<file path="config.mk">
export PLATFORM = ihp-sg13g2
export DESIGN_NAME = clock_calendar_set
export DESIGN_NICKNAME = d
export VERILOG_FILES = /design/src/rtl/clock_calendar_set.sv
export SDC_FILE = /design/constraint.sdc
export NUM_CORES = 1
export LEC_CHECK = 0
export ABC_AREA = 1
export BUFFER_PORTS_ARGS = -buffer_cell sg13g2_buf_1
export CAP_MARGIN = 20
export CORE_UTILIZATION = 55
export CTS_CLUSTER_DIAMETER = 200
export DETAILED_ROUTE_END_ITERATION = 10
export GPL_ROUTABILITY_DRIVEN = 0
export PLACE_DENSITY = 0.85
export SYNTH_ARGS = -nofsm -noshare
export SYNTH_HDL_FRONTEND = slang
export SYNTH_SLANG_ARGS = --single-unit
</file>
<file path="constraint.sdc">
create_clock -name clk -period 5.4 [get_ports clk]
set_clock_uncertainty 0.2 [all_clocks]
set_input_delay 1.08 -clock clk [delete_from_list [all_inputs] [get_ports clk]]
set_output_delay 1.08 -clock clk [all_outputs]
set_load 0.02 [all_outputs]
</file>
<file path="src/rtl/clock_calendar_set.sv">
// BCD time-of-day and Gregorian calendar with a button-driven set FSM,
// a blinking selected field and registered active-low 7-segment outputs.
`timescale 1ns/1ps
module clock_calendar_set #(
  parameter int TICK_DIV   = 50_000_000,
  parameter int TICK_W     = 26,
  parameter int RESET_YEAR = 2024
) (
  input  logic       clk,
  input  logic       rst_n,
  input  logic       sw_mode,
  input  logic       butt_increase,
  input  logic       butt_decrease,
  input  logic       butt_change,
  output logic [6:0] seg7,
  output logic [6:0] seg6,
  output logic [6:0] seg5,
  output logic [6:0] seg4,
  output logic [6:0] seg3,
  output logic [6:0] seg2,
  output logic [6:0] seg1,
  output logic [6:0] seg0,
  output logic       tick_1s,
  output logic       setting
);

  localparam logic [2:0] ST_RUN   = 3'd0;
  localparam logic [2:0] ST_HOUR  = 3'd1;
  localparam logic [2:0] ST_MIN   = 3'd2;
  localparam logic [2:0] ST_SEC   = 3'd3;
  localparam logic [2:0] ST_DAY   = 3'd4;
  localparam logic [2:0] ST_MONTH = 3'd5;
  localparam logic [2:0] ST_YEAR  = 3'd6;

  localparam logic [TICK_W-1:0] TICK_LAST = TICK_W'(TICK_DIV - 1);
  localparam logic [TICK_W-1:0] TICK_HALF = TICK_W'(TICK_DIV / 2);
  localparam logic [TICK_W-1:0] TICK_ONE  = TICK_W'(1);
  localparam logic [15:0] RESET_YEAR_BCD = {4'((RESET_YEAR / 1000) % 10), 4'((RESET_YEAR / 100) % 10),
                                            4'((RESET_YEAR / 10) % 10), 4'(RESET_YEAR % 10)};
  localparam logic [6:0] BLANK = 7'h7F;

  function automatic logic [7:0] bcd_inc(input logic [7:0] v);
    return (v[3:0] == 4'd9) ? {v[7:4] + 4'd1, 4'd0} : {v[7:4], v[3:0] + 4'd1};
  endfunction

  function automatic logic [7:0] bcd_dec(input logic [7:0] v);
    return (v[3:0] == 4'd0) ? {v[7:4] - 4'd1, 4'd9} : {v[7:4], v[3:0] - 4'd1};
  endfunction

  function automatic logic [15:0] year_inc(input logic [15:0] y);
    if (y == 16'h9999)       return 16'h0000;
    else if (y[7:0] == 8'h99) return {bcd_inc(y[15:8]), 8'h00};
    else                      return {y[15:8], bcd_inc(y[7:0])};
  endfunction

  function automatic logic [15:0] year_dec(input logic [15:0] y);
    if (y == 16'h0000)        return 16'h9999;
    else if (y[7:0] == 8'h00) return {bcd_dec(y[15:8]), 8'h99};
    else                      return {y[15:8], bcd_dec(y[7:0])};
  endfunction

  function automatic logic div4(input logic [7:0] v);
    logic [6:0] b;
    b = {3'b000, v[7:4]} * 7'd10 + {3'b000, v[3:0]};
    return b[1:0] == 2'b00;
  endfunction

  // Century years are leap only when the century pair is itself divisible by 4.
  function automatic logic [7:0] days_in_month(input logic [7:0] m, input logic [15:0] y);
    logic leap;
    leap = (y[7:0] != 8'h00) ? div4(y[7:0]) : div4(y[15:8]);
    case (m)
      8'h02:                      return leap ? 8'h29 : 8'h28;
      8'h04, 8'h06, 8'h09, 8'h11: return 8'h30;
      default:                    return 8'h31;
    endcase
  endfunction

  function automatic logic [6:0] seg_dec(input logic [3:0] d);
    case (d)
      4'd0: return 7'h40;
      4'd1: return 7'h79;
      4'd2: return 7'h24;
      4'd3: return 7'h30;
      4'd4: return 7'h19;
      4'd5: return 7'h12;
      4'd6: return 7'h02;
      4'd7: return 7'h78;
      4'd8: return 7'h00;
      4'd9: return 7'h10;
      default: return BLANK;
    endcase
  endfunction

  // Bit order: [3] sw_mode, [2] change, [1] decrease, [0] increase.
  logic [3:0] sync1, sync2, prev;
  logic [2:0] press;
  logic       sw_s, do_inc, do_dec, press_chg;

  logic [2:0]        state, state_n;
  logic [TICK_W-1:0] cnt;
  logic [7:0]        hour, minute, second, day, month;
  logic [15:0]       year;
  logic [7:0]        hour_n, minute_n, second_n, day_n, month_n;
  logic [15:0]       year_n;
  logic [7:0]        dim_cur, dim_new;

  logic [7:0][3:0] dig;
  logic [7:0]      blank_mask;
  logic [7:0][6:0] seg_n, seg_q;
  logic            time_page, blink_on;

  assign press     = prev[2:0] & ~sync2[2:0];
  assign sw_s      = sync2[3];
  assign press_chg = press[2];
  // Change wins over inc/dec; simultaneous inc and dec cancel.
  assign do_inc    = press[0] & ~press[1] & ~press_chg;
  assign do_dec    = press[1] & ~press[0] & ~press_chg;
  assign tick_1s   = (cnt == TICK_LAST);
  assign dim_cur   = days_in_month(month, year);
  assign dim_new   = days_in_month(month_n, year_n);

  always_comb begin
    state_n = state;
    if (press_chg) state_n = (state == ST_YEAR) ? ST_RUN : state + 3'd1;
  end

  always_comb begin
    // NOTE: every variable driven here gets a default first, so no latch is inferred.
    hour_n   = hour;
    minute_n = minute;
    second_n = second;
    day_n    = day;
    month_n  = month;
    year_n   = year;
    if (state == ST_RUN) begin
      if (tick_1s) begin
        if (second == 8'h59) begin
          second_n = 8'h00;
          if (minute == 8'h59) begin
            minute_n = 8'h00;
            if (hour == 8'h23) begin
              hour_n = 8'h00;
              if (day == dim_cur) begin
                day_n = 8'h01;
                if (month == 8'h12) begin
                  month_n = 8'h01;
                  year_n  = year_inc(year);
                end else begin
                  month_n = bcd_inc(month);
                end
              end else begin
                day_n = bcd_inc(day);
              end
            end else begin
              hour_n = bcd_inc(hour);
            end
          end else begin
            minute_n = bcd_inc(minute);
          end
        end else begin
          second_n = bcd_inc(second);
        end
      end
    end else if (do_inc || do_dec) begin
      case (state)
        ST_HOUR:  hour_n   = do_inc ? ((hour == 8'h23) ? 8'h00 : bcd_inc(hour))
                                    : ((hour == 8'h00) ? 8'h23 : bcd_dec(hour));
        ST_MIN:   minute_n = do_inc ? ((minute == 8'h59) ? 8'h00 : bcd_inc(minute))
                                    : ((minute == 8'h00) ? 8'h59 : bcd_dec(minute));
        ST_SEC:   second_n = do_inc ? ((second == 8'h59) ? 8'h00 : bcd_inc(second))
                                    : ((second == 8'h00) ? 8'h59 : bcd_dec(second));
        ST_DAY:   day_n    = do_inc ? ((day == dim_cur) ? 8'h01 : bcd_inc(day))
                                    : ((day == 8'h01) ? dim_cur : bcd_dec(day));
        ST_MONTH: month_n  = do_inc ? ((month == 8'h12) ? 8'h01 : bcd_inc(month))
                                    : ((month == 8'h01) ? 8'h12 : bcd_dec(month));
        ST_YEAR:  year_n   = do_inc ? year_inc(year) : year_dec(year);
        default: ;
      endcase
      if ((state == ST_MONTH || state == ST_YEAR) && day > dim_new) day_n = dim_new;
    end
  end

  always_comb begin
    time_page = (state == ST_RUN) ? ~sw_s : (state == ST_HOUR || state == ST_MIN || state == ST_SEC);
    blink_on  = (state != ST_RUN) && (cnt < TICK_HALF);
    if (time_page) begin
      dig = {hour, minute, second, 8'hFF};
    end else begin
      dig = {day, month, year};
    end
    case (state)
      ST_HOUR, ST_DAY:  blank_mask = 8'b1100_0000;
      ST_MIN, ST_MONTH: blank_mask = 8'b0011_0000;
      ST_SEC:           blank_mask = 8'b0000_1100;
      ST_YEAR:          blank_mask = 8'b0000_1111;
      default:          blank_mask = 8'b0000_0000;
    endcase
    for (int i = 0; i < 8; i++) begin
      seg_n[i] = (blank_mask[i] && blink_on) ? BLANK : seg_dec(dig[i]);
    end
  end

  always_ff @(posedge clk) begin
    // NOTE: sequential state uses non-blocking assignments so every register samples pre-edge values.
    if (!rst_n) begin
      sync1   <= '1;
      sync2   <= '1;
      prev    <= '1;
      state   <= ST_RUN;
      setting <= 1'b0;
      cnt     <= '0;
      hour    <= 8'h00;
      minute  <= 8'h00;
      second  <= 8'h00;
      day     <= 8'h01;
      month   <= 8'h01;
      year    <= RESET_YEAR_BCD;
      seg_q   <= {8{BLANK}};
    end else begin
      sync1   <= {sw_mode, butt_change, butt_decrease, butt_increase};
      sync2   <= sync1;
      prev    <= sync2;
      state   <= state_n;
      setting <= (state_n != ST_RUN);
      if ((state == ST_YEAR && press_chg) || tick_1s) cnt <= '0;
      else                                            cnt <= cnt + TICK_ONE;
      hour    <= hour_n;
      minute  <= minute_n;
      second  <= second_n;
      day     <= day_n;
      month   <= month_n;
      year    <= year_n;
      seg_q   <= seg_n;
    end
  end

  assign seg7 = seg_q[7];
  assign seg6 = seg_q[6];
  assign seg5 = seg_q[5];
  assign seg4 = seg_q[4];
  assign seg3 = seg_q[3];
  assign seg2 = seg_q[2];
  assign seg1 = seg_q[1];
  assign seg0 = seg_q[0];

endmodule

</file>
<file path="ihp-sg13g2_excerpts/config.mk">
# From ihp-sg13g2/config.mk (excerpt)
# The design's config.mk overrides what is set with ?=.
export DONT_USE_CELLS += \
sg13g2_lgcp_1 \
sg13g2_sighold \
sg13g2_slgcp_1 \
sg13g2_dfrbp_2
export IO_PLACER_V ?= Metal2
export IO_PLACER_H ?= Metal3
export MIN_ROUTING_LAYER    ?= Metal2
export MAX_ROUTING_LAYER    ?= Metal5
</file>
<file path="ihp-sg13g2_excerpts/tech.lef">
# From ihp-sg13g2/lef/sg13g2_tech.lef (excerpt)
LAYER Metal1
  TYPE ROUTING ;
  DIRECTION HORIZONTAL ;
  PITCH 0.42 ;
  WIDTH 0.16 ;
END Metal1
LAYER Metal2
  TYPE ROUTING ;
  DIRECTION VERTICAL ;
  PITCH 0.48 ;
  WIDTH 0.20 ;
END Metal2
LAYER Metal3
  TYPE ROUTING ;
  DIRECTION HORIZONTAL ;
  PITCH 0.42 ;
  WIDTH 0.20 ;
END Metal3
LAYER Metal4
  TYPE ROUTING ;
  DIRECTION VERTICAL ;
  PITCH 0.48 ;
  WIDTH 0.20 ;
END Metal4
LAYER Metal5
  TYPE ROUTING ;
  DIRECTION HORIZONTAL ;
  PITCH 0.42 ;
  WIDTH 0.20 ;
END Metal5
# From ihp-sg13g2/lef/sg13g2_stdcell.lef (excerpt)
SITE CoreSite
  CLASS CORE ;
  SIZE 0.48 BY 3.78 ;
END CoreSite
</file>
<file path="ihp-sg13g2_excerpts/setRC.tcl">
# From ihp-sg13g2/setRC.tcl (excerpt)
# Resistance in kohm and capacitance in pF, per um of wire. Final timing uses extracted values instead.
set_layer_rc -layer Metal2 -resistance 2.53519E-03 -capacitance 1.69121E-04
set_layer_rc -layer Metal3 -resistance 1.54329E-03 -capacitance 1.82832E-04
set_layer_rc -layer Metal4 -resistance 6.31424E-04 -capacitance 1.66454E-04
set_layer_rc -layer Metal5 -resistance 6.84051E-04 -capacitance 8.57431E-05
set_wire_rc -signal -resistance 2.07259E-03 -capacitance 1.73072E-04
set_wire_rc -clock -resistance 2.48603E-03 -capacitance 1.44812E-04
</file>
<file path="ihp-sg13g2_excerpts/cells.lib">
/* Parts of the Liberty data used for synthesis and timing (excerpt, values as in the source). It
   holds, for a selection of cell families, the type with the most instances after synthesis of the
   first run. It also covers part of the worst setup path after layout of the first run. Delay
   tables are given for some arcs of that path, cut to the rows and columns near its slews and
   loads. Further tables are examples, with their first few index points only. Everything else is
   left out. */
/* ihp-sg13g2/lib/sg13g2_stdcell_typ_1p20V_25C.lib */
library (sg13g2_stdcell_typ_1p20V_25C) {
  delay_model : table_lookup;
  capacitive_load_unit (1,pf);
  leakage_power_unit : "1pW";
  time_unit : "1ns";
  voltage_unit : "1V";
  input_threshold_pct_fall : 50;
  input_threshold_pct_rise : 50;
  nom_temperature : 25;
  nom_voltage : 1.2;
  output_threshold_pct_fall : 50;
  output_threshold_pct_rise : 50;
  slew_lower_threshold_pct_fall : 20;
  slew_lower_threshold_pct_rise : 20;
  slew_upper_threshold_pct_fall : 80;
  slew_upper_threshold_pct_rise : 80;
  operating_conditions (sg13g2_stdcell_typ_1p20V_25C) {
    process : 1;
    temperature : 25;
    voltage : 1.2;
  }
  power_lut_template (POWER_7x7ds1) {
    variable_1 : input_transition_time;
    variable_2 : total_output_net_capacitance;
  }
  lu_table_template (TIMING_DELAY_7x7ds1) {
    variable_1 : input_net_transition;
    variable_2 : total_output_net_capacitance;
  }
  cell (sg13g2_a21oi_2) {
    area : 14.5152;
    pin (Y) {
      direction : "output";
      function : "!((A1*A2)+B1)";
      timing () {
        related_pin : "A1";
        timing_sense : negative_unate;
        timing_type : combinational;
        cell_rise (TIMING_DELAY_7x7ds1) {
          index_1 ("0.0966, 0.174");
          index_2 ("0.001, 0.0468, 0.078");
          values ( \
            "0.0672979, 0.210893, 0.301835", \
            "0.0802396, 0.238021, 0.330107" \
          );
        }
      }
    }
    pin (A1) {
      direction : "input";
      capacitance : 0.00581304;
    }
    pin (A2) {
      direction : "input";
      capacitance : 0.00608028;
    }
    pin (B1) {
      direction : "input";
      capacitance : 0.00564011;
    }
  }
  cell (sg13g2_dfrbpq_1) {
    area : 48.9888;
    pin (Q) {
      direction : "output";
      function : "IQ";
      timing () {
        related_pin : "CLK";
        timing_sense : non_unate;
        timing_type : rising_edge;
        cell_rise (TIMING_DELAY_7x7ds1) {
          index_1 ("0.0186, 0.0966, 0.174");
          index_2 ("0.001, 0.0234");
          values ( \
            "0.156312, 0.221556", \
            "0.193883, 0.259702", \
            "0.219552, 0.28525" \
          );
        }
      }
    }
    pin (CLK) {
      direction : "input";
      capacitance : 0.00276968;
    }
    pin (D) {
      direction : "input";
      capacitance : 0.00141962;
    }
    pin (RESET_B) {
      direction : "input";
      capacitance : 0.00508666;
    }
    ff (IQ,IQN) {
      clear : "RESET_B'";
      clocked_on : "CLK";
      next_state : "D";
    }
  }
  cell (sg13g2_inv_1) {
    area : 5.4432;
    cell_leakage_power : 63.0032;
    pin (Y) {
      direction : "output";
      function : "!(A)";
    }
    pin (A) {
      direction : "input";
      capacitance : 0.00286745;
    }
  }
  cell (sg13g2_inv_4) {
    area : 10.8864;
    pin (Y) {
      direction : "output";
      function : "!(A)";
      timing () {
        related_pin : "A";
        timing_sense : negative_unate;
        timing_type : combinational;
        cell_fall (TIMING_DELAY_7x7ds1) {
          index_1 ("0.0966, 0.174");
          index_2 ("0.001, 0.0936");
          values ( \
            "0.0319803, 0.117677", \
            "0.0399339, 0.151627" \
          );
        }
      }
    }
    pin (A) {
      direction : "input";
      capacitance : 0.0112211;
    }
  }
  cell (sg13g2_nand2_1) {
    area : 7.2576;
    cell_leakage_power : 81.2456;
    pin (Y) {
      direction : "output";
      function : "!(A*B)";
      internal_power () {
        related_pin : "B";
        rise_power (POWER_7x7ds1) {
          index_1 ("0.0186, 0.0966");
          index_2 ("0.001, 0.0234");
          values ( \
            "0.00191815, 0.00206323", \
            "0.00176814, 0.00192937" \
          );
        }
      }
    }
    pin (A) {
      direction : "input";
      capacitance : 0.00288593;
    }
    pin (B) {
      direction : "input";
      capacitance : 0.00297812;
    }
  }
  cell (sg13g2_nand2_2) {
    area : 10.8864;
    pin (Y) {
      direction : "output";
      function : "!(A*B)";
      timing () {
        related_pin : "A";
        timing_sense : negative_unate;
        timing_type : combinational;
        cell_rise (TIMING_DELAY_7x7ds1) {
          index_1 ("0.0186, 0.0966");
          index_2 ("0.001, 0.0468, 0.078");
          values ( \
            "0.0204448, 0.0866931, 0.130066", \
            "0.0389719, 0.129352, 0.17423" \
          );
        }
      }
    }
    pin (A) {
      direction : "input";
      capacitance : 0.00559162;
    }
    pin (B) {
      direction : "input";
      capacitance : 0.00571313;
    }
  }
  cell (sg13g2_nor2_1) {
    area : 7.2576;
    cell_leakage_power : 82.9235;
    pin (Y) {
      direction : "output";
      function : "!(A+B)";
      internal_power () {
        related_pin : "B";
        rise_power (POWER_7x7ds1) {
          index_1 ("0.0186, 0.0966, 0.174");
          index_2 ("0.001, 0.0234");
          values ( \
            "0.00214703, 0.00254861", \
            "0.00206685, 0.00230515", \
            "0.00221496, 0.00228389" \
          );
        }
      }
    }
    pin (A) {
      direction : "input";
      capacitance : 0.00304068;
    }
    pin (B) {
      direction : "input";
      capacitance : 0.00291906;
    }
  }
  cell (sg13g2_nor3_2) {
    area : 16.3296;
    pin (Y) {
      direction : "output";
      function : "!(A+B+C)";
      timing () {
        related_pin : "B";
        timing_sense : negative_unate;
        timing_type : combinational;
        cell_rise (TIMING_DELAY_7x7ds1) {
          index_1 ("0.0966, 0.174");
          index_2 ("0.001, 0.0468");
          values ( \
            "0.0892436, 0.298488", \
            "0.103805, 0.324675" \
          );
        }
      }
    }
    pin (A) {
      direction : "input";
      capacitance : 0.00575969;
    }
    pin (B) {
      direction : "input";
      capacitance : 0.0057518;
    }
    pin (C) {
      direction : "input";
      capacitance : 0.00557185;
    }
  }
}
</file>
### After elaboration in Yosys (flattened, before gate mapping)

Memory sizes are Yosys's and may differ from the RTL's. A register that Yosys moved wholly into a read port is not among the register bits.
Cells that the tools add are included.

* memories: 8
* ROM bits: 896
* input bits: 6
* register bits after elaboration: 97

* add/subtract/negate cells: 34
* order comparisons: 2
* mux-type cells: 85
* bitwise operators: 11
* multipliers: 4
* eq/ne operators: 37
* reductions and logical operators: 67

Memory list
* (no name shown): words 16, width 7, rd ports 1, clocked after Yosys merged registers in 1, wr ports 0, RTL line 80 `case (d)`
* (no name shown): words 16, width 7, rd ports 1, clocked after Yosys merged registers in 1, wr ports 0, RTL line 80
* (no name shown): words 16, width 7, rd ports 1, clocked after Yosys merged registers in 1, wr ports 0, RTL line 80
* (no name shown): words 16, width 7, rd ports 1, clocked after Yosys merged registers in 1, wr ports 0, RTL line 80
* (no name shown): words 16, width 7, rd ports 1, clocked after Yosys merged registers in 1, wr ports 0, RTL line 80
* (no name shown): words 16, width 7, rd ports 1, clocked after Yosys merged registers in 1, wr ports 0, RTL line 80
* +2 memories

Operators with widths (count)
* $mux 8: 60
* $mux 16: 14
* $add 4x1->4 const B: 14
* $sub 4x1->4 const B: 14
* $eq 8x3->1 const B: 4
* $logic_not 8->1: 4
* $mux 32: 1
* $pmux 8 s4: 1
* $eq 4x4->1 const B: 7
* $logic_not 4->1: 7
* $add 26x1->26 const B: 1
* $eq 26x26->1 const B: 1
* $lt 26x25->1 const B: 1
* $eq 8x5->1 const B: 3
* $reduce_or 2->1: 11
* $pmux 5 s2: 2
* $eq 16x16->1 const B: 1
* $eq 8x1->1 const B: 2
* $eq 8x2->1 const B: 2
* $eq 8x4->1 const B: 2
* $eq 8x7->1 const B: 2
* $logic_not 16->1: 1
* $mul 4x3->1 const B: 4
* $reduce_bool 8->1: 2
* other kinds (30): 79

### Depth between registers and ports, before layout

Gate-level depths: netlist of the first run.

* word-level depth: 24
* depth in mapped cells: 32
* gate-level depth less buffers: 32

### Worst setup path before layout of the first run

Ideal clock, no wire load.

* path type: register to register
* start: register year[1]
* end: register day[6]
* arrival time: 2.501 ns
* path slack: 2.580 ns
* library setup time: 0.119 ns
* stages on the path, launching flop included: 30
* required time: 5.081 ns
* cells stage by stage: dfrbpq_1 -> buf_16 -> nor2_2 -> nand3_1 -> nor3_2 -> nand3_1 -> nand2_1 -> nand2_2 -> nand3_1 -> nand2_2 -> nor3_2 -> buf_8 -> nand2_2 -> o21ai_1 -> nand2_1 -> xnor2_1 -> nand3_1 -> nor2_2 -> inv_4 -> nand2_2 -> nand3_1 -> nand2_1 -> nand2_2 -> nand2_2 -> nand2_2 -> a21oi_2 -> nand2_2 -> nand2_1 -> nand2_1 -> nor2b_2

* word-level cells in the longest chain between the ends: 23
* elaborated cells on any way between the ends: 68

Ends and longest elaborated chain
* from (decl): RTL line 103 `logic [15:0] year;`
* from (signal assigned): RTL line 233 `year <= year_n;`
* branches (longest 23 deep; another with $add 2x2->2)
* to (signal assigned): RTL line 231 `day <= day_n;`
* to (decl): RTL line 102 `logic [7:0] hour, minute, second, day, month;`

Several ways; the timed one is not identified. The select of a mux whose other input is x is not followed.
A chain may end at the register's enable or synchronous reset.

### Worst setup path after layout of the first run

* start: register cnt[0]
* end: register day[7]

* word-level cells in the longest chain between the ends: 14
* elaborated cells on any way between the ends: 30

Ends and longest elaborated chain
* from (decl): RTL line 101 `logic [TICK_W-1:0] cnt;`
* from (signal assigned): RTL line 227 `else cnt <= cnt + TICK_ONE;`
* $eq 26x26->1 *: RTL line 119 `assign tick_1s = (cnt == TICK_LAST);`
* branches (longest 13 deep; another with $gt 8x8->1)

Every way passes the cells marked *. The select of a mux whose other input is x is not followed.

### The excerpt's cells in the synthesized netlist of the first run

Cells by type
* nand2_1: count 235, total area 1705.5 um^2
* nor2_1: count 190, total area 1378.9 um^2
* inv_1: count 165, total area 898.1 um^2
* dfrbpq_1: count 153, total area 7495.3 um^2
* nand2_2: count 16, total area 174.2 um^2
* a21oi_2: count 5, total area 72.6 um^2
* nor3_2: count 3, total area 49.0 um^2
* inv_4: count 3, total area 32.7 um^2
* other types (27): count 630, total area 6221.0 um^2
* total: count 1400, total area 18027.3 um^2

### Slew, load and delay along the final worst setup path of the first run

Loads are pin plus wire capacitance. Wire resistance can move a delay away from a plain table lookup.

* path type: register to register
* launch clock arrival: 0.3664 ns

Arcs
* dfrbpq_1: arc CLK -> Q, transitions rise -> rise, input wire delay 0.0000 ns, slew at the input 0.0235 ns, fanout 3, load capacitance 0.0109 pF, arc delay 0.1874 ns
* nand2_1: arc A -> Y, transitions rise -> fall, input wire delay 0.0001 ns, slew at the input 0.0533 ns, fanout 1, load capacitance 0.0060 pF, arc delay 0.0634 ns
* inv_2: arc A -> Y, transitions fall -> rise, input wire delay 0.0000 ns, slew at the input 0.0504 ns, fanout 3, load capacitance 0.0124 pF, arc delay 0.0434 ns
* nand2_1: arc A -> Y, transitions rise -> fall, input wire delay 0.0001 ns, slew at the input 0.0366 ns, fanout 2, load capacitance 0.0095 pF, arc delay 0.0728 ns
* nor2b_2: arc A -> Y, transitions fall -> rise, input wire delay 0.0001 ns, slew at the input 0.0661 ns, fanout 3, load capacitance 0.0101 pF, arc delay 0.0721 ns
* nand2_1: arc A -> Y, transitions rise -> fall, input wire delay 0.0000 ns, slew at the input 0.0648 ns, fanout 2, load capacitance 0.0090 pF, arc delay 0.0809 ns
* nor2b_2: arc A -> Y, transitions fall -> rise, input wire delay 0.0001 ns, slew at the input 0.0674 ns, fanout 3, load capacitance 0.0118 pF, arc delay 0.0777 ns
* nand2_1: arc A -> Y, transitions rise -> fall, input wire delay 0.0001 ns, slew at the input 0.0711 ns, fanout 3, load capacitance 0.0114 pF, arc delay 0.0950 ns
* nor3_1: arc C -> Y, transitions fall -> rise, input wire delay 0.0001 ns, slew at the input 0.0816 ns, fanout 1, load capacitance 0.0195 pF, arc delay 0.2434 ns
* nand3_1: arc A -> Y, transitions rise -> fall, input wire delay 0.0007 ns, slew at the input 0.2741 ns, fanout 2, load capacitance 0.0104 pF, arc delay 0.1794 ns
* nor3_2: arc B -> Y, transitions fall -> rise, input wire delay 0.0001 ns, slew at the input 0.1432 ns, fanout 6, load capacitance 0.0294 pF, arc delay 0.2321 ns
* buf_1: arc A -> X, transitions rise -> rise, input wire delay 0.0001 ns, slew at the input 0.2181 ns, fanout 7, load capacitance 0.0422 pF, arc delay 0.2321 ns
* [6 not listed]
* inv_4: arc A -> Y, transitions rise -> fall, input wire delay 0.0003 ns, slew at the input 0.1204 ns, fanout 4, load capacitance 0.0192 pF, arc delay 0.0527 ns
* nand2_2: arc B -> Y, transitions fall -> rise, input wire delay 0.0002 ns, slew at the input 0.0359 ns, fanout 2, load capacitance 0.0076 pF, arc delay 0.0401 ns
* nand3_1: arc C -> Y, transitions rise -> fall, input wire delay 0.0000 ns, slew at the input 0.0402 ns, fanout 1, load capacitance 0.0038 pF, arc delay 0.0814 ns
* nand2_1: arc A -> Y, transitions fall -> rise, input wire delay 0.0000 ns, slew at the input 0.0757 ns, fanout 1, load capacitance 0.0063 pF, arc delay 0.0571 ns
* nand2_2: arc A -> Y, transitions rise -> fall, input wire delay 0.0000 ns, slew at the input 0.0458 ns, fanout 1, load capacitance 0.0060 pF, arc delay 0.0468 ns
* nand2_2: arc A -> Y, transitions fall -> rise, input wire delay 0.0000 ns, slew at the input 0.0344 ns, fanout 3, load capacitance 0.0150 pF, arc delay 0.0459 ns
* nand2_2: arc A -> Y, transitions rise -> fall, input wire delay 0.0002 ns, slew at the input 0.0477 ns, fanout 8, load capacitance 0.0352 pF, arc delay 0.1162 ns
* a21oi_2: arc A1 -> Y, transitions fall -> rise, input wire delay 0.0003 ns, slew at the input 0.1192 ns, fanout 4, load capacitance 0.0238 pF, arc delay 0.1443 ns
* nand2_2: arc A -> Y, transitions rise -> fall, input wire delay 0.0003 ns, slew at the input 0.1444 ns, fanout 6, load capacitance 0.0250 pF, arc delay 0.1272 ns
* nand2_1: arc A -> Y, transitions fall -> rise, input wire delay 0.0002 ns, slew at the input 0.1037 ns, fanout 1, load capacitance 0.0054 pF, arc delay 0.0619 ns
* nand2_1: arc A -> Y, transitions rise -> fall, input wire delay 0.0001 ns, slew at the input 0.0472 ns, fanout 1, load capacitance 0.0085 pF, arc delay 0.0723 ns
* nor2b_2: arc A -> Y, transitions fall -> rise, input wire delay 0.0001 ns, slew at the input 0.0754 ns, fanout 1, load capacitance 0.0031 pF, arc delay 0.0524 ns

* arrival time: 3.5719 ns
* required time: 5.4448 ns
* path slack: 1.8729 ns

==> results of run 1 <==
cells in the mapped netlist:
cell	count
nor4_1	8
and2_1	10
inv_4	3
inv_2	7
a21o_1	10
nand4_1	11
buf_1	47
a22oi_1	16
dfrbpq_1	153
buf_8	2
nor2_2	11
nor3_2	3
xor2_1	5
buf_16	1
nand2_2	16
nor2b_2	4
o21ai_1	134
buf_2	10
nand3b_1	3
a221oi_1	13
nand3_1	76
xnor2_1	39
nand2b_1	31
nor2_1	190
nand2_1	235
a21oi_2	5
tiehi	1
buf_4	13
or2_1	1
nand2b_2	2
inv_1	165
nor2b_1	12
a21oi_1	104
or3_1	1
nor3_1	58
power groups by stage:
stage	combinational [mW]	sequential, mW	clock (mW)
3_3_place_gp	0.234	1.60	0
6_report	0.239	1.59	1.27
2_1_floorplan	0.141	1.63	0
5_1_grt	0.269	1.59	1.34
4_1_cts	0.239	1.59	1.29
3_5_place_dp	0.238	1.60	0
worst register-to-register path: cells and delay by family, from the launching register on:
family	cells	stage delay [ns]
AOI/OAI and AO/OA	2	0.29
xor gates and xnor gates	1	0.13
buffers and inverters	3	0.32
DFF	1	0.19
and+or+nand+nor	23	2.28
kinds of logic (layout without fill, tap and decap cells):
group           Yosys count  count (layout)  share of synthesized area
simple gates            672             672                      0.303
buf+inv                 248             340                     0.0940
compound gates          282             282                      0.151
other cells               1             153                   0.000403
flops                   153             153                      0.416
xor+xnor                 44              44                     0.0354
layer usage:
layer   global-route usage  share of wire  vias up
Metal1                   -              -     4989
Metal2               0.249           0.52     4125
Metal3               0.145           0.41      377
Metal4             0.00374          0.062       22
Metal5                   0         0.0042        -
registers in the layout (all words and copies together), names as in the netlist, 8 cells and up:
| signal | flops |
|---|---|
| year | 16 |
| day | 8 |
| hour | 8 |
| cnt | 26 |
| month | 8 |
| second | 8 |
| minute | 8 |
how the worst max path moves through the flow:
stage	slack, ns	end	cells after the start	from
floorplan	2.58	day[6]$_SDFFE_PN0P_	29	year[1]$_SDFF_PN0_
global placement	2.15	day[7]$_SDFFE_PN0P_	25	hour[5]$_SDFFE_PN0P_
detailed placement	1.95	day[7]$_SDFFE_PN0P_	29	cnt[0]$_SDFF_PP0_
CTS	1.94	day[7]$_SDFFE_PN0P_	29	cnt[0]$_SDFF_PP0_
global route	1.51	day[5]$_SDFFE_PN0P_	29	cnt[1]$_SDFF_PP0_
finish	1.87	day[7]$_SDFFE_PN0P_	29	cnt[0]$_SDFF_PP0_
stage by stage:
step	utilization	instances	setup WS (ns)	hold slack, ns	power (mW)
floorplan	-	1552	2.58	0.0456	1.77
global placement	0.599	1588	2.15	0.0561	1.83
detailed placement	0.599	1588	1.95	0.0582	1.84
CTS	0.647	1644	1.94	0.0658	3.11
global route	0.647	1644	1.51	0.0730	3.20
finish	0.647	1644	1.87	0.0630	3.09
cells in the final DEF, fill, tap and decap left out, types with 5 or more instances in the layout:
cell,netlist,final
a21o_1,10,10
a21oi_1,104,104
a21oi_2,5,5
a221oi_1,13,13
a22oi_1,16,16
and2_1,10,10
buf_1,47,109
buf_16,1,16
buf_8,2,33
dfrbpq_1,153,153
inv_1,165,172
inv_2,7,7
nand2_1,235,235
nand2_2,16,16
nand2b_1,31,31
nand3_1,76,76
nand4_1,11,11
nor2_1,190,190
nor2_2,11,11
nor2b_1,12,12
nor3_1,58,58
nor4_1,8,8
o21ai_1,134,134
tiehi,1,153
xnor2_1,39,39
xor2_1,5,5
cell type report:
class                   count  area, um2  share of cell area
clock buffers              49       1500              0.0725
clock inverters             7       38.1             0.00184
inverters                 175        982              0.0473
multi-input cells         998       8830               0.426
flip-flops and latches    153       7500               0.361
tie cells                 153       1110              0.0535
repair buffers            109        791              0.0381
==> results.sh, run 1 <==
export IMPL_tns_ns=0
export IMPL_ys_seq_elements=153
export IMPL_p_sw_mw=0.565
export IMPL_path_clk_slew_ns=0.02
export IMPL_ioPinCount=64
export IMPL_grt_pass1_vias=9217
export IMPL_violations="max-fanout violations"
export IMPL_synth_distinct_cells=35
export IMPL_fmax_mhz=284
export IMPL_cts_tree="built"
export IMPL_first_pass_iters=5
export IMPL_dieArea_um2=46700
export IMPL_die_w_um=216
export IMPL_path_max_fanout=8
export IMPL_grt_max_degree=17
export IMPL_crit_top_cell="nand2_1"
export IMPL_required_ns=5.44
export IMPL_wl_metal2_mm=17.4
export IMPL_rrSetupSlack_ns=1.87
export IMPL_drv_fanout=1
export IMPL_switching_share=0.183
export IMPL_setup_viol=0
export IMPL_r2r_end="day[7]$_SDFFE_PN0P_"
export IMPL_drtIter0Drc=674
export IMPL_cp_slowest_stage_delay_ns=0.24
export IMPL_max_slew_margin_rel=0.819
export IMPL_powerDensity_nw_per_um2=149
export IMPL_routed_wl_mm=33.4
export IMPL_yosys_area_top_type="dfrbpq_1"
export IMPL_cp_slowest_cell="nor3_1"
export IMPL_core_um2=32100
export IMPL_grt_pass1_wl_mm=55.3
export IMPL_yosys_warnings=1
export IMPL_max_cap_viol_count=0
export IMPL_wl_metal3_mm=13.8
export IMPL_worstPathArrival_ns=3.57
export IMPL_r2r_cells=29
export IMPL_combPwrFrac=0.077
export IMPL_n_antenna_cell=0
export IMPL_antenna_found_initial=0
export IMPL_syn2layout_area_growth_pct=15.1
export IMPL_ctsHoldBuffers=0
export IMPL_num_rows=47
export IMPL_synth_seq_area_share=0.416
export IMPL_cts_resized=0
export IMPL_vias_per_cell=5.79
export IMPL_antenna_left=0
export IMPL_grt_usage=0.0963
export IMPL_clkPwrFrac=0.410
export IMPL_cts_sink_count=153
export IMPL_drv_slew=0
export IMPL_end_kind="flip-flop"
export IMPL_vias=9513
export IMPL_power_internal_mw=2.53
export IMPL_hold_viol=0
export IMPL_post_drt_wl_per_cell_um=20.3
export IMPL_crit_type="reg2reg"
export IMPL_place_area_um2=19200
export IMPL_status="complete, but fails checks"
export IMPL_seq_power_share=0.513
export IMPL_crit_path_start_kind="flip-flop"
export IMPL_taps=0
export IMPL_start_util=0.562
export IMPL_synth_top_cell_area_share=0.416
export IMPL_numCtsBuffers=49
export IMPL_cts_max_path_buffers=3
export IMPL_htreeDepth=5
export IMPL_final_layout_size_suffix_gt1_frac=0.0608
export IMPL_min_period_ns=3.53
export IMPL_cts_setup_buffers=0
export IMPL_grt_setup_unrepaired="no"
export IMPL_chipHeight_um=216
export IMPL_hold_path_depth=1
export IMPL_fin_area_um2=20800
export IMPL_clock_latency_ns=0.37
export IMPL_portBuffers=63
export IMPL_min_path_type="reg2reg"
export IMPL_ys_top_cells_by_area="dfrbpq_1, nand2_1, nor2_1, o21ai_1, a21oi_1"
export IMPL_fillCellCount=1695
export IMPL_fin_crit_sh=0.653
export IMPL_p_leak_nw=805
export IMPL_holdPathEnd="cnt[0]$_SDFF_PP0_"
export IMPL_grt_overflow_total=0
export IMPL_reg2reg_from="cnt[0]$_SDFF_PP0_"
export IMPL_num_nets_final=1645
export IMPL_drt_drc_violations_left=0
export IMPL_synthesis_area_um2=18000
export IMPL_hp_start="cnt[0]$_SDFF_PP0_"
export IMPL_dr_wl_metal4_mm=2.08
export IMPL_postSynthAreaPerCell_um2=12.9
export IMPL_syn_inst=1400
export IMPL_peakVddDrop_mv=12.5
export IMPL_critical_path_buf_inv_count=3
export IMPL_worst_pin_slew_ns=0.453
export IMPL_critPathTopFamily="simple AND/OR/NAND/NOR gates"
export IMPL_dpl_hpwl_mm=26.1
export IMPL_cts_root_buffer="buf_8"
Note: power is estimated with default switching activity, not from simulation.
==> run 2, diff against run 1 <==
Clock period 5.4 ns to 3.3 ns, I/O delays scaled along.
==> run 2 against run 1 <==
Effect of this change: the flow still finishes with violations (max-fanout violations); global-route usage barely moved; sequential power rose by 64%; cell count is 2.8% higher; clock power is 63% higher; critical endpoint is now day[1]$_SDFFE_PN0P_; largest power group unchanged; clock-buffer cell count stayed put; flip-flop and latch count unchanged; non-clock buffer count grew 46; highest routed layer unchanged; register-to-register slack got worse by 1.8 ns.
==> results.sh, run 2 (synthesized netlist as in run 1, its figures left out) <==
export IMPL_status="complete, but fails checks"
export IMPL_violations="max-fanout violations"
export IMPL_grt_pass1_wl_mm=55.1
export IMPL_crit_type="reg2reg"
export IMPL_dieArea_um2=46700
export IMPL_holdPathEnd="sync2[1]$_SDFF_PN1_"
export IMPL_start_util=0.562
export IMPL_grt_pass1_vias=9007
export IMPL_cts_max_path_buffers=3
export IMPL_cts_tree="built"
export IMPL_min_period_ns=3.26
export IMPL_rrSetupSlack_ns=0.04
export IMPL_vias_per_cell=5.79
export IMPL_path_max_fanout=7
export IMPL_post_drt_wl_per_cell_um=20.4
export IMPL_portBuffers=63
export IMPL_dr_wl_metal4_mm=2.47
export IMPL_max_cap_viol_count=0
export IMPL_cts_root_buffer="buf_8"
export IMPL_vias=9782
export IMPL_drt_drc_violations_left=0
export IMPL_power_mw=5.06
export IMPL_numCtsBuffers=49
export IMPL_worstPathArrival_ns=3.30
export IMPL_hold_viol=0
export IMPL_p_leak_nw=787
export IMPL_ctsHoldBuffers=0
export IMPL_r2r_end="day[1]$_SDFFE_PN0P_"
export IMPL_end_kind="flip-flop"
export IMPL_antenna_left=0
export IMPL_wl_metal3_mm=14.3
export IMPL_taps=0
export IMPL_layout_common_cells="nand2_1, nor2_1, inv_1"
export IMPL_grt_setup_unrepaired="yes"
export IMPL_grt_usage=0.0965
export IMPL_chipHeight_um=216
export IMPL_n_antenna_cell=0
export IMPL_first_pass_iters=5
export IMPL_crit_path_start_kind="flip-flop"
export IMPL_worst_pin_slew_ns=0.458
export IMPL_die_w_um=216
export IMPL_top_regs="cnt x26, year x16"
export IMPL_core_um2=32100
export IMPL_drv_fanout=1
export IMPL_place_ws_ns=-0.0783
export IMPL_cts_sink_count=153
export IMPL_drtIter0Drc=719
export IMPL_syn2layout_area_growth_pct=17.6
export IMPL_layout_setup_ws_ns=0.0441
export IMPL_hold_path_depth=1
export IMPL_num_nets_final=1691
export IMPL_powerDensity_nw_per_um2=239
export IMPL_mostFrequentLayoutCell="nand2_1"
export IMPL_final_layout_size_suffix_gt1_frac=0.0775
export IMPL_path_clk_slew_ns=0.02
export IMPL_ioPinCount=64
export IMPL_wl_metal2_mm=17.7
export IMPL_htreeDepth=5
export IMPL_fmax_mhz=307
export IMPL_grt_max_degree=17
export IMPL_reg2reg_from="minute[3]$_SDFFE_PN0P_"
export IMPL_regMostFlops="cnt"
export IMPL_routed_wl_mm=34.5
export IMPL_drv_slew=0
export IMPL_min_path_type="reg2reg"
export IMPL_setup_viol=0
export IMPL_required_ns=3.35
export IMPL_max_slew_margin_rel=0.817
export IMPL_dpl_hpwl_mm=26.3
export IMPL_r2r_cells=25
export IMPL_fin_crit_sh=0.987
export IMPL_antenna_found_initial=0
export IMPL_grt_overflow_total=0
export IMPL_clock_latency_ns=0.37
export IMPL_hp_start="sync1[1]$_SDFF_PN1_"
export IMPL_peakVddDrop_mv=9.46
export IMPL_num_rows=47
export IMPL_largest_reg_flops=26
-- run 2: stage by stage --
step                setup TNS, ns  std cells   util  area, um2  hold slack, ns
floorplan                       0       1552      -      19100          0.0456
global placement                0       1600  0.602      19300          0.0562
detailed placement         -0.290       1600  0.602      19300          0.0582
CTS                             0       1660  0.651      20900          0.0575
global route               -0.646       1690  0.661      21200          0.0576
finish                          0       1690  0.661      21200          0.0589
-- run 2: worst max path at each step --
stage / endpoint / slack (ns) / cells after the start / startpoint
global route: day[6]$_SDFFE_PN0P_ / -0.10 / 27 / second[1]$_SDFFE_PN0P_
floorplan: day[6]$_SDFFE_PN0P_ / 0.48 / 29 / year[1]$_SDFF_PN0_
finish: day[1]$_SDFFE_PN0P_ / 0.04 / 25 / minute[3]$_SDFFE_PN0P_
global placement: day[7]$_SDFFE_PN0P_ / 0.08 / 29 / cnt[0]$_SDFF_PP0_
detailed placement: day[5]$_SDFFE_PN0P_ / -0.08 / 29 / cnt[0]$_SDFF_PP0_
CTS: day[5]$_SDFFE_PN0P_ / 0.04 / 29 / cnt[1]$_SDFF_PP0_
-- run 2: report_power, final --
group	total, mW	switching, mW	internal, mW
Clock	2.07	0.629	1.44
Sequential	2.60	0.0212	2.58
Combinational	0.394	0.275	0.118
-- run 2: routing by layer --
metal   track usage  vias up  share of wire
Metal5            0        -        0.00032
Metal2        0.255     4259           0.51
Metal3        0.141      431           0.41
Metal4      0.00243        2          0.072
Metal1            -     5090              -
-- run 2: layout make-up --
cell class	count	area, um2
fill	1655	10900
clock buffer	49	1500
clock inverter	7	38.1
inverter	175	989
multi-input combinational	998	8890
timing repair buffer	155	1150
tie	153	1110
sequential	153	7510
-- run 2: timing repair --
action | CTS | global route
pin swaps | 1 | 21
resized for setup | 0 | 29
setup buffers | 4 | 31
cloned | 0 | 0
setup endpoints to repair | 6 | 8
-- run 2: critical path, stage by stage (launching register included) --
cell and delay [ns]:
dfrbpq_1 0.24, nand4_1 0.21, nor2b_1 0.13, nand3_1 0.14
nor2_2 0.11, nand3_1 0.16, nor3_2 0.18, buf_8 0.12
nand2_2 0.05, o21ai_1 0.15, nand2_1 0.09, xnor2_1 0.13
nand3_1 0.15, nor2_2 0.16, inv_4 0.05, nand2_2 0.04
nand3_1 0.07, nand2_1 0.06, nand2_2 0.05, nand2_2 0.05
nand2_2 0.11, nand2_1 0.08, nand2b_2 0.10, buf_1 0.11
nor3_1 0.12, nor2_1 0.06
